[src/rtl/lfsr_pkg.sv]
// lfsr_pkg: FSM encoding and reference feedback masks shared by lfsr_gen.
// Tap masks follow the shift rule fb = ^(state & TAPS), state = {fb, state[W-1:1]};
// each mask below gives a maximal-length sequence for its width.
package lfsr_pkg;

    typedef enum logic [1:0] {
        ST_IDLE   = 2'd0,
        ST_WARMUP = 2'd1,
        ST_RUN    = 2'd2
    } lfsr_state_e;

    localparam logic [7:0]  TAPS_W8  = 8'h71;
    localparam logic [15:0] TAPS_W16 = 16'h002D;
    localparam logic [31:0] TAPS_W32 = 32'h0040_0007;

endpackage

[src/rtl/lfsr_step.sv]
// lfsr_step: purely combinational STEP-fold of the single-shift LFSR rule.
// The shifts are chained so one clock cycle can retire STEP output bits.
module lfsr_step
    import lfsr_pkg::*;
#(
    parameter int               WIDTH = 16,
    parameter logic [WIDTH-1:0] TAPS  = WIDTH'(TAPS_W16),
    parameter int               STEP  = 1
) (
    input  logic [WIDTH-1:0] state_i,
    output logic [WIDTH-1:0] state_o
);

    logic [WIDTH-1:0] s;

    // Unrolled chain of STEP shifts: feedback enters at the MSB, bit 0 falls out.
    always_comb begin
        s = state_i;
        for (int i = 0; i < STEP; i++) begin
            s = {^(s & TAPS), s[WIDTH-1:1]};
        end
        state_o = s;
    end

endmodule

[src/rtl/lfsr_gen.sv]
// lfsr_gen: Fibonacci LFSR word generator with warm-up, reseed and a
// valid/ready output. Optional period tracking (period_wrap / period_len)
// is compiled in when LFSR_GEN_PERIOD_CNT_EN is defined.
module lfsr_gen
    import lfsr_pkg::*;
#(
    parameter int               WIDTH  = 16,
    parameter logic [WIDTH-1:0] TAPS   = WIDTH'(TAPS_W16),
    parameter logic [WIDTH-1:0] SEED   = '1,
    parameter int               STEP   = 1,
    parameter int               WARMUP = 0
) (
    input  logic             clk,
    input  logic             rst_n,
    input  logic             en,
    input  logic             load,
    input  logic [WIDTH-1:0] seed_in,
    output logic [STEP-1:0]  dout,
    output logic             out_valid,
    input  logic             out_ready,
    output logic [WIDTH-1:0] state_o,
    output logic             busy,
    output logic             seed_fix
`ifdef LFSR_GEN_PERIOD_CNT_EN
    ,
    output logic             period_wrap,
    output logic [WIDTH-1:0] period_len
`endif
);

    localparam bit         HAS_WARMUP = (WARMUP != 0);
    localparam logic [7:0] WU_LAST    = HAS_WARMUP ? 8'(WARMUP - 1) : 8'd0;

    lfsr_state_e      fsm_q, fsm_d;
    logic [WIDTH-1:0] state_q, state_d;
    logic [7:0]       wcnt_q, wcnt_d;
    logic             seed_fix_q, seed_fix_d;
    logic [WIDTH-1:0] step_nxt, adv_state, load_val;
    logic             advance;

    lfsr_step #(.WIDTH(WIDTH), .TAPS(TAPS), .STEP(STEP)) u_step (
        .state_i (state_q),
        .state_o (step_nxt)
    );

    // A zero seed would lock the register, so it is swapped for SEED; the
    // same substitution guards the advance path against ever reaching zero.
    assign load_val  = (seed_in == '0) ? SEED : seed_in;
    assign adv_state = (step_nxt == '0) ? SEED : step_nxt;

    // State register: FSM, LFSR state, warm-up counter, seed-fix pulse.
    always_ff @(posedge clk or negedge rst_n) begin
        if (!rst_n) begin
            fsm_q      <= ST_IDLE;
            state_q    <= SEED;
            wcnt_q     <= '0;
            seed_fix_q <= 1'b0;
        end else begin
            fsm_q      <= fsm_d;
            state_q    <= state_d;
            wcnt_q     <= wcnt_d;
            seed_fix_q <= seed_fix_d;
        end
    end

    // Next-state logic; load overrides whatever the current state wants.
    always_comb begin
        fsm_d = fsm_q;
        case (fsm_q)
            ST_IDLE:   if (en) fsm_d = HAS_WARMUP ? ST_WARMUP : ST_RUN;
            ST_WARMUP: if (wcnt_q == WU_LAST) fsm_d = ST_RUN;
            ST_RUN:    if (!en && out_ready) fsm_d = ST_IDLE;
            default:   fsm_d = ST_IDLE;
        endcase
        if (load) fsm_d = en ? (HAS_WARMUP ? ST_WARMUP : ST_RUN) : ST_IDLE;
    end

    // Outputs decoded from the current state; advance on warm-up or handshake.
    always_comb begin
        out_valid = (fsm_q == ST_RUN);
        busy      = (fsm_q == ST_WARMUP);
        advance   = busy || (out_valid && out_ready);
    end

    // Datapath: reseed, advance, and the warm-up count (zero outside warm-up).
    always_comb begin
        state_d    = state_q;
        seed_fix_d = 1'b0;
        wcnt_d     = (fsm_q == ST_WARMUP && fsm_d == ST_WARMUP && !load) ? wcnt_q + 8'd1 : 8'd0;
        if (load) begin
            state_d    = load_val;
            seed_fix_d = (seed_in == '0);
        end else if (advance) begin
            state_d = adv_state;
        end
    end

    assign dout     = state_q[STEP-1:0];
    assign state_o  = state_q;
    assign seed_fix = seed_fix_q;

`ifdef LFSR_GEN_PERIOD_CNT_EN
    logic [WIDTH-1:0] ref_q, ref_d, pcnt_q, pcnt_d, plen_q, plen_d;
    logic             pwrap_q, pwrap_d;

    // Period tracker registers: reference point, running count, last period.
    always_ff @(posedge clk or negedge rst_n) begin
        if (!rst_n) begin
            ref_q   <= SEED;
            pcnt_q  <= '0;
            plen_q  <= '0;
            pwrap_q <= 1'b0;
        end else begin
            ref_q   <= ref_d;
            pcnt_q  <= pcnt_d;
            plen_q  <= plen_d;
            pwrap_q <= pwrap_d;
        end
    end

    // Count advances since the reference; closing the loop latches the length.
    always_comb begin
        ref_d   = ref_q;
        pcnt_d  = pcnt_q;
        plen_d  = plen_q;
        pwrap_d = 1'b0;
        if (load) begin
            ref_d  = load_val;
            pcnt_d = '0;
        end else if (advance) begin
            if (adv_state == ref_q) begin
                pwrap_d = 1'b1;
                plen_d  = pcnt_q + WIDTH'(1);
                pcnt_d  = '0;
            end else begin
                pcnt_d = pcnt_q + WIDTH'(1);
            end
        end
    end

    assign period_wrap = pwrap_q;
    assign period_len  = plen_q;
`endif

endmodule

[config.mk]
export PLATFORM = ihp-sg13g2
export DESIGN_NAME = lfsr_gen
export DESIGN_NICKNAME = d
export VERILOG_FILES = /design/src/rtl/lfsr_pkg.sv /design/src/rtl/lfsr_step.sv /design/src/rtl/lfsr_gen.sv
export SDC_FILE = /design/constraint.sdc
export NUM_CORES = 1
export LEC_CHECK = 0
export BUFFER_PORTS_ARGS = -buffer_cell sg13g2_buf_2
export CELL_PAD_IN_SITES_DETAIL_PLACEMENT = 1
export CELL_PAD_IN_SITES_GLOBAL_PLACEMENT = 1
export CORE_MARGIN = 22
export CORE_UTILIZATION = 45
export DETAILED_ROUTE_END_ITERATION = 12
export HOLD_SLACK_MARGIN = 0.03
export PLACE_DENSITY_LB_ADDON = 0.05
export SLEW_MARGIN = 0
export SYNTH_ARGS = -nofsm -noshare
export SYNTH_HDL_FRONTEND = slang
export SYNTH_SLANG_ARGS = --single-unit
export TNS_END_PERCENT = 20
[constraint.sdc]
create_clock -name clk -period 1.5 [get_ports clk]
set_clock_uncertainty 0.05 [all_clocks]
set_input_delay 0.3 -clock clk [delete_from_list [all_inputs] [get_ports clk]]
set_output_delay 0.3 -clock clk [all_outputs]
set_load 0.01 [all_outputs]
Word-level counts from Yosys, hierarchy flattened
Cells that the tools add are included.
{"block": "classes", "mux": 12, "n_reduce_logical": 13, "eq_ne": 3, "addsub": 1}
{"op": "16-bit two-way mux", "n": 4}
{"op": "16-bit zero test", "n": 2}
{"op": "16-bit parity", "n": 1}
{"op": "2-bit two-way mux", "n": 5}
{"op": "8-bit by 1-bit adder with 8-bit output, second input constant", "n": 1}
{"op": "8-bit zero test", "n": 1}
{"op": "8-bit two-way mux", "n": 1}
{"op": "2-bit case mux with 3 select lines", "n": 1}
{"op": "2-bit by 1-bit equality test with 1-bit output, second input constant", "n": 2}
{"op": "1-bit logical AND", "n": 4}
{"op": "2-bit equality test, second input constant", "n": 1}
{"op": "1-bit zero test", "n": 2}
{"op": "2-bit zero test", "n": 1}
{"op": "2-bit nonzero test", "n": 1}
{"op": "1-bit logical OR", "n": 1}
{"op": "1-bit two-way mux", "n": 1}
{"block": "word_totals", "register_bits": 27, "word_cells": 33, "output_inout_bits": 20}

Depth between registers and ports, before layout
Gate-level depths: netlist of run 1.
{"block": "logic_depth", "depth_word": 9, "mapped_depth": 7, "mapped_depth_nobuf": 5}

By module
From an unflattened synthesis of run 1, not the netlist that was laid out.
{"block": "hier_totals", "hier_cells": 167, "area_unflattened_um2": 2686.5}
{"module": "lfsr_gen", "seq_area_each_um2": 1322.7, "instances": 1, "area_per_inst_um2": 2534.1, "cells_each": 149}
{"module": "lfsr_step", "seq_area_each_um2": 0.0, "instances": 1, "area_per_inst_um2": 152.4, "cells_each": 18}

Worst setup path before layout of run 1
OpenSTA, ideal clock, no wires.
{"block": "synth_timing", "path_kind": "input port to flip-flop", "startpoint": "input port seed_in[9]", "endpoint": "register state_q[10], in the netlist state_o[10]", "arrival_time_ns": 0.900, "cell_stages": 6, "setup_slack_ns": 0.422, "required_ns": 1.322, "n_path_buf": 2, "cell_sequence": "nor4_1 -> nand4_1 -> buf_2 -> buf_4 -> a21oi_1 -> a22oi_1"}
{"block": "synth_between", "elab_chain_cells": 3}
{"item": "start, declared", "line": "lfsr_gen.sv:17", "source": "input logic [WIDTH-1:0] seed_in,"}
{"item": "16-bit zero test", "line": "lfsr_gen.sv:48", "source": "assign load_val = (seed_in == '0) ? SEED : seed_in;"}
{"item": "16-bit two-way mux", "line": "lfsr_gen.sv:48"}
{"item": "16-bit two-way mux", "line": "lfsr_gen.sv:90", "source": "if (load) begin"}
{"item": "end signal, assigned", "line": "lfsr_gen.sv:60", "source": "state_q <= state_d;"}
{"item": "end, declared", "line": "lfsr_gen.sv:35", "source": "logic [WIDTH-1:0] state_q, state_d;"}
Every way passes these cells.
A chain may end at the register's enable or synchronous reset.

Final worst setup path of run 1
{"block": "layout_timing", "startpoint": "register state_q[3], in the netlist state_o[3]", "endpoint": "register state_q[7], in the netlist state_o[7]"}
{"block": "layout_between", "elab_chain_cells": 5}
{"item": "16-bit parity", "line": "lfsr_step.sv:20", "source": "s = {^(s & TAPS), s[WIDTH-1:1]};"}
{"item": "16-bit zero test (*)", "line": "lfsr_gen.sv:49", "source": "assign adv_state = (step_nxt == '0) ? SEED : step_nxt;"}
{"item": "16-bit two-way mux (*)", "line": "lfsr_gen.sv:49"}
{"item": "16-bit two-way mux (*)", "line": "lfsr_gen.sv:93", "source": "end else if (advance) begin"}
{"item": "16-bit two-way mux (*)", "line": "lfsr_gen.sv:90"}
Every way passes the cells marked *; elsewhere a longest branch is shown, timed or not. The select of a mux whose other input is x is not followed.

==> results of run 1 <==
==> per-layer routing <==
layer / GRT usage / share of wire
Metal5: 0 / 0
Metal4: 0 / 0.0059
Metal3: 0.09246 / 0.45
Metal2: 0.1529 / 0.55
==> kinds of logic (layout without fill, tap and decap cells) <==
logic type             count (synthesis)  after routing  share of synthesized area
AND/OR/NAND/NOR                       68             68                     0.2101
AO/OA/AOI/OAI                         49             49                     0.1708
buffers and inverters                 34             85                    0.09300
flip-flops                            27             27                     0.4741
XOR/XNOR                              10             10                    0.05203
==> report_power, final <==
| part | switching (uW) | total, uW | internal (uW) |
|---|---|---|---|
| Sequential | 26.5 | 1060 | 1040 |
| Clock | 157 | 283 | 126 |
| Combinational | 193 | 321 | 128 |
==> flip-flops by register name, summed over array words and instances, names as in the netlist <==
signal	cells
state_o	16
wcnt_q	8
fsm_q	2
seed_fix	1
==> synthesized netlist by cell type, types with 2 or more instances <==
master	n	area [um^2]
sg13g2_nand4_1	5	54.43
sg13g2_xnor2_1	4	58.06
sg13g2_dfrbpq_1	27	1323
sg13g2_a22oi_1	16	173.6
sg13g2_xor2_1	6	87.09
sg13g2_buf_4	3	43.55
sg13g2_buf_1	6	43.55
sg13g2_nand3_1	4	36.29
sg13g2_nor4_1	6	65.32
sg13g2_o21ai_1	15	136.1
sg13g2_nand3b_1	2	25.40
sg13g2_inv_1	19	103.4
sg13g2_nor2_1	39	283.0
sg13g2_nand2b_1	2	18.14
sg13g2_a21oi_1	17	154.2
sg13g2_nand2_1	3	21.77
sg13g2_buf_2	5	45.36
==> worst min-delay path by stage <==
stage	start	end	slack, ps	cells after the start
after floorplan	fsm_q[1]	wcnt_q[1]	220	1
after global placement	fsm_q[1]	wcnt_q[1]	240	1
after detailed placement	state_o[9]	state_o[9]	280	2
after CTS	en	fsm_q[1]	240	2
after global routing	en	fsm_q[1]	240	2
final	en	fsm_q[1]	250	2
==> cell type report <==
class                           count  area (um^2)
Sequential cell                    27         1323
Clock buffer                        5        72.58
Timing Repair Buffer               60        517.1
Fill cell                         423         2685
Multi-Input combinational cell    127         1208
Clock inverter                      1        5.443
Inverter                           19        103.4
==> stage by stage <==
stage,area (um^2),total power [uW],hold slack [ps]
final,3230,1668,248.5
after global routing,3230,1739,241.8
after CTS,3230,1677,243.3
after detailed placement,3152,1397,276.9
after global placement,3152,1389,242.1
after floorplan,2791,1269,217.5
==> results_tabular.tex, run 1 <==
\begin{tabular}{lr}
\hline
Metric & Value \\
\hline
\multicolumn{2}{l}{\textbf{Setup path}} \\
\quad Crit. End Element & flop \\
\quad Worst path depth & 5 \\
\quad RR Endpoint & state\_o[7] \\
\quad Cell with the largest stage delay on the worst path & sg13g2\_xnor2\_1 \\
\quad Launching point of the worst reg2reg path & state\_o[3] \\
\quad Maximum single-stage delay on the critical path & 300 ps \\
\quad R2R depth & 5 \\
\quad Setup slack, reg-to-reg & 260 ps \\
\quad End of the critical path & state\_o[7] \\
\quad Top cell family by delay on the critical path & XOR/XNOR gates \\
\quad Endpoint arrival time on the critical path & 1260 ps \\
\quad Critical path type & reg -> reg \\
\quad Worst endpoint required time & 1520 ps \\
\quad Launching element type of the critical path & flop \\
\quad Combined buffer and inverter count along the critical path & 1 \\
\quad Critical-path cell list & xor2\_1, xnor2\_1, buf\_4, o21ai\_1, a22oi\_1 \\
\quad Largest fanout on the critical path & 8 \\
\quad Crit path from & state\_o[3] \\
\multicolumn{2}{l}{\textbf{GRT}} \\
\quad Number of global-route vias before repair & 1619 \\
\quad GRT overflow & 0 \\
\quad Maximum number of pins on one net before global-route repair & 9 \\
\quad Overall routing resource usage & 0.05943 \\
\quad First-pass GRT wire length & 10.25 mm \\
\quad Antenna violations before repair & 0 \\
\multicolumn{2}{l}{\textbf{Flow run}} \\
\quad Max Cap Violations & 0 \\
\multicolumn{2}{l}{\textbf{STA}} \\
\quad Total Neg Setup Slack & 0 ps \\
\quad Unrepaired setup endpoints after global routing & false \\
\quad Final-report setup violation count & 0 \\
\quad Max Slew Vio Count & 0 \\
\quad Worst rel slew slack & 0.8638 \\
\quad Maximum clock rate & 809.7 MHz \\
\quad Max-fanout violation count & 0 \\
\quad Final worst-path setup slack & 265.0 ps \\
\quad Share of the cycle needed by the critical path after routing & 0.8233 \\
\quad Final min period & 1235 ps \\
\quad Final hold violations & 0 \\
\quad Slew at the pin closest to its max-slew limit & 341.6 ps \\
\multicolumn{2}{l}{\textbf{Logic synthesis}} \\
\quad Combined area of all synthesized cells & 2791 um\^{}2 \\
\quad Top flip-flop cell by instance count after synthesis & sg13g2\_dfrbpq\_1 \\
\quad Number of warning messages in the yosys log & 1 \\
\quad Average size of a mapped cell & 14.84 um\^{}2 \\
\quad Flip-flop and latch count after synthesis & 27 \\
\quad Register area share after synthesis & 0.4741 \\
\quad Post-synthesis instance total & 188 \\
\quad Post-Synthesis Net Count & 209 \\
\quad Count of unique library cells instantiated by Yosys & 26 \\
\multicolumn{2}{l}{\textbf{Pwr}} \\
\quad Leakage power of the design & 0.1582 uW \\
\quad Peak supply drop & 3453 uV \\
\quad Power per unit of standard cell area & 516.4 nW/um\^{}2 \\
\multicolumn{2}{l}{\textbf{Clock network}} \\
\quad Clock root buffer & sg13g2\_buf\_4 \\
\quad TritonCTS Sinks & 27 \\
\quad Clock H-tree levels & 2 \\
\quad Clock input transition at the sequential cells of the worst setup and hold paths & 50 ps \\
\quad CTS hold repair buffers & 0 \\
\quad CTS tree & built \\
\quad Buffers from clock root to sink, at most & 2 \\
\quad Post-CTS sizing & 0 \\
\quad CTS buffer count & 5 \\
\quad Clock latency of the later-clocked register in the worst-skew pair & 200 ps \\
\quad Post-CTS Setup Bufs & 0 \\
\multicolumn{2}{l}{\textbf{Routing}} \\
\quad Total Metal4 wirelength after detailed routing & 38 um \\
\quad DR WL Metal3 & 2.871 mm \\
\quad DRT Metal2 WL & 3.511 mm \\
\quad Per-cell via count in the routed design & 6.167 \\
\quad DRT Wirelength & 6.420 mm \\
\quad Post-DR wirelength/cell & 26.86 um \\
\quad Residual antenna-violating net count after detailed routing & 0 \\
\quad Count of vias placed by the detailed router & 1474 \\
\quad Length of the first detailed-routing pass in iterations & 4 \\
\quad Starting DRC count in detailed routing & 87 \\
\quad DR DRC count & 0 \\
\multicolumn{2}{l}{\textbf{Placement}} \\
\quad Placer congestion estimate & 0.5357 \\
\quad Worst Setup Slack post-DPL & 187.3 ps \\
\quad \# port buffers & 40 \\
\quad Post-detailed-placement half-perimeter wirelength & 5.221 mm \\
\quad Number of placed instances with taps included & 233 \\
\multicolumn{2}{l}{\textbf{Die}} \\
\quad Cell row count & 20 \\
\quad X dimension of the die & 122.7 um \\
\quad Core region area & 5915 um\^{}2 \\
\quad Top-Level Pins & 41 \\
\quad Die Ht & 122.7 um \\
\quad Effective utilization at floorplan & 0.4718 \\
\quad Area enclosed by the die boundary & 15070 um\^{}2 \\
\quad N\_taps & 0 \\
\multicolumn{2}{l}{\textbf{Cells and area}} \\
\quad Final nets & 261 \\
\quad Proportion of layout cells with a drive suffix above 1 & 0.1967 \\
\quad Final Util & 0.5460 \\
\quad Most frequent cells in the layout & 41 x sg13g2\_buf\_2, 39 x sg13g2\_nor2\_1, 27 x sg13g2\_dfrbpq\_1 \\
\quad Count of antenna diodes in the layout & 0 \\
\quad Area added between synthesis and finish & 15.73\% \\
\quad Most common library cell in the layout ignoring fill and taps & sg13g2\_buf\_2 \\
\quad Final standard cell count with taps included and fillers excluded & 239 \\
\multicolumn{2}{l}{\textbf{Outcome}} \\
\quad Run status & complete, no violations \\
\multicolumn{2}{l}{\textbf{Min path}} \\
\quad Worst hold path class & in -> reg \\
\hline
\end{tabular}
Note: power is estimated with default switching activity, not from simulation.
==> run 2: changes to the inputs <==
CORE_UTILIZATION = 37   (was 45)
clock period = 1 ns   (was 1.5 ns; I/O delays follow)
==> run 2 against run 1 <==
The flow now finishes with violations (negative setup slack). Via count increased by 6.4%. Setup slack lost 330 ps. Utilization fell by 4.9 points.
==> results_tabular.tex, run 2 (synthesis results as in run 1) <==
\begin{tabular}{lr}
\hline
Metric & Value \\
\hline
\multicolumn{2}{l}{\textbf{Outcome}} \\
\quad Run status & finished with violations \\
\quad Failing checks & negative setup slack \\
\multicolumn{2}{l}{\textbf{STA}} \\
\quad Maximum clock rate & 938.5 MHz \\
\quad Final min period & 1066 ps \\
\quad Share of the cycle needed by the critical path after routing & 1.066 \\
\quad Unrepaired setup endpoints after global routing & true \\
\quad Max-fanout violation count & 0 \\
\quad Worst rel slew slack & 0.9255 \\
\quad Final hold violations & 0 \\
\quad Final worst-path setup slack & -65.57 ps \\
\quad Max Slew Vio Count & 0 \\
\quad Total Neg Setup Slack & -761.3 ps \\
\quad Worst Hold Slack & 124.2 ps \\
\quad Final-report setup violation count & 16 \\
\quad Slew at the pin closest to its max-slew limit & 186.8 ps \\
\multicolumn{2}{l}{\textbf{Pwr}} \\
\quad Peak supply drop & 6158 uV \\
\quad Switching power share of the total & 0.2265 \\
\quad Logic gate share of total power & 0.210 \\
\quad Leakage power of the design & 0.2154 uW \\
\quad Internal Pwr Total & 1974 uW \\
\quad Sequential power share & 0.624 \\
\quad Part of the total power dissipated in the clock network & 0.166 \\
\quad Power per unit of standard cell area & 714.6 nW/um\^{}2 \\
\quad Reported net switching power & 578.3 uW \\
\multicolumn{2}{l}{\textbf{GRT}} \\
\quad Global routing's busiest layer & Metal2 \\
\quad Antenna violations before repair & 0 \\
\quad First-pass GRT wire length & 11.01 mm \\
\quad Maximum number of pins on one net before global-route repair & 9 \\
\quad Overall routing resource usage & 0.05697 \\
\quad Global-route Metal4 utilization & 0 \\
\quad GRT overflow & 0 \\
\quad Number of global-route vias before repair & 1685 \\
\quad Metal2 usage & 0.1599 \\
\quad GRT Metal3 Usage & 0.07838 \\
\multicolumn{2}{l}{\textbf{Clock network}} \\
\quad Buffers from clock root to sink, at most & 2 \\
\quad Clock root buffer & sg13g2\_buf\_4 \\
\quad Post-CTS Setup Bufs & 0 \\
\quad TritonCTS Sinks & 27 \\
\quad Clock H-tree levels & 2 \\
\quad Clock input transition at the sequential cells of the worst setup and hold paths & 50 ps \\
\quad Clock latency of the later-clocked register in the worst-skew pair & 200 ps \\
\quad CTS tree & built \\
\quad CTS buffer count & 5 \\
\multicolumn{2}{l}{\textbf{Cells and area}} \\
\quad Final nets & 291 \\
\quad Area added between synthesis and finish & 28.02\% \\
\quad Fillers & 544 \\
\quad Proportion of layout cells with a drive suffix above 1 & 0.2528 \\
\quad Number of flip-flops under the largest register name & 16 \\
\quad Final standard cell count with taps included and fillers excluded & 269 \\
\quad Most common library cell in the layout ignoring fill and taps & sg13g2\_buf\_2 \\
\quad Most frequent cells in the layout & 48 x sg13g2\_buf\_2, 39 x sg13g2\_nor2\_1, 35 x sg13g2\_buf\_1 \\
\quad Count of antenna diodes in the layout & 0 \\
\quad Final non-filler cell area & 3573 um\^{}2 \\
\multicolumn{2}{l}{\textbf{Die}} \\
\quad Area enclosed by the die boundary & 17120 um\^{}2 \\
\quad N\_taps & 0 \\
\quad Effective utilization at floorplan & 0.3884 \\
\quad Cell row count & 22 \\
\quad Core region area & 7185 um\^{}2 \\
\quad X dimension of the die & 130.8 um \\
\quad Die Ht & 130.8 um \\
\quad Top-Level Pins & 41 \\
\multicolumn{2}{l}{\textbf{Min path}} \\
\quad Worst hold path class & in -> async \\
\multicolumn{2}{l}{\textbf{Setup path}} \\
\quad Largest fanout on the critical path & 8 \\
\quad R2R depth & 5 \\
\quad Worst endpoint required time & 1030 ps \\
\quad Crit. End Element & flop \\
\quad Endpoint arrival time on the critical path & 1100 ps \\
\quad Critical-path cell list & nand4\_1, or4\_1, buf\_4, o21ai\_1, a22oi\_1 \\
\quad Launching element type of the critical path & flop \\
\quad Top cell family by delay on the critical path & simple AND/OR/NAND/NOR gates \\
\quad Worst path depth & 5 \\
\quad Crit path from & state\_o[2] \\
\quad Cell with the largest stage delay on the worst path & sg13g2\_or4\_1 \\
\quad Launching point of the worst reg2reg path & state\_o[2] \\
\quad Critical path type & reg -> reg \\
\quad Combined buffer and inverter count along the critical path & 1 \\
\quad Maximum single-stage delay on the critical path & 270 ps \\
\multicolumn{2}{l}{\textbf{Placement}} \\
\quad Placer congestion estimate & 0.5196 \\
\quad Post-detailed-placement half-perimeter wirelength & 5.713 mm \\
\quad Worst Setup Slack post-DPL & -292.9 ps \\
\quad Area after detailed placement & 3447 um\^{}2 \\
\quad \# port buffers & 40 \\
\quad Number of placed instances with taps included & 263 \\
\multicolumn{2}{l}{\textbf{Routing}} \\
\quad Length of the first detailed-routing pass in iterations & 4 \\
\quad Residual antenna-violating net count after detailed routing & 0 \\
\quad Post-DR wirelength/cell & 26.27 um \\
\quad Per-cell via count in the routed design & 5.833 \\
\quad Starting DRC count in detailed routing & 54 \\
\quad DR DRC count & 0 \\
\quad Count of vias placed by the detailed router & 1569 \\
\quad DRT Wirelength & 7.067 mm \\
\multicolumn{2}{l}{\textbf{Flow run}} \\
\quad Max Cap Violations & 0 \\
\hline
\end{tabular}
==> run 2: power groups by stage <==
stage	Sequential, uW	Combinational, uW	Clock [uW]
after global placement	1610	513	0
final	1590	536	424
after global routing	1600	595	472
after CTS	1590	540	434
after floorplan	1600	302	0
after detailed placement	1610	524	0
==> run 2: cell type report <==
| class | instances | area, um^2 | area share |
|---|---|---|---|
| repair buffers | 90 | 818.3 | 0.2291 |
| clock buffers | 5 | 72.58 | 0.02031 |
| multi-input cells | 127 | 1245 | 0.3484 |
| inverters | 19 | 103.4 | 0.02895 |
| flip-flops and latches | 27 | 1328 | 0.3718 |
| clock inverters | 1 | 5.443 | 0.001524 |
==> run 2: path summary, 6_finish.rpt <==
path                                    end  slack, ps
worst min register to register    wcnt_q[1]        280
worst min-delay path             state_o[0]        120
max in group asynchronous       state_o[11]        480
worst max register to register   state_o[0]        -70
worst max-delay path             state_o[0]        -70
min in group clk                   fsm_q[1]        140
==> run 2: routing by layer <==
metal,up-vias,wire [um]
Metal1,828,-
Metal2,735,4168
Metal3,6,2855
Metal4,0,43
Metal5,-,0
==> run 2: through the flow <==
step | power, uW | util
after global placement | 2122 | 0.4798
after detailed placement | 2135 | 0.4798
final | 2553 | 0.4972
after global routing | 2665 | 0.4972
after floorplan | 1903 | -
after CTS | 2566 | 0.4947
==> run 2: timing repair <==
item	CTS	global route
setup endpoints to repair	24	24
hold buffers	0	0
gates resized for setup	4	5
pin swaps	3	5
==> run 2: worst reg2reg max path, stage by stage (launching register included) <==
cell             delay (ps)
sg13g2_dfrbpq_1         200
sg13g2_nand4_1          140
sg13g2_or4_1            270
sg13g2_buf_4            120
sg13g2_o21ai_1          100
sg13g2_a22oi_1           70
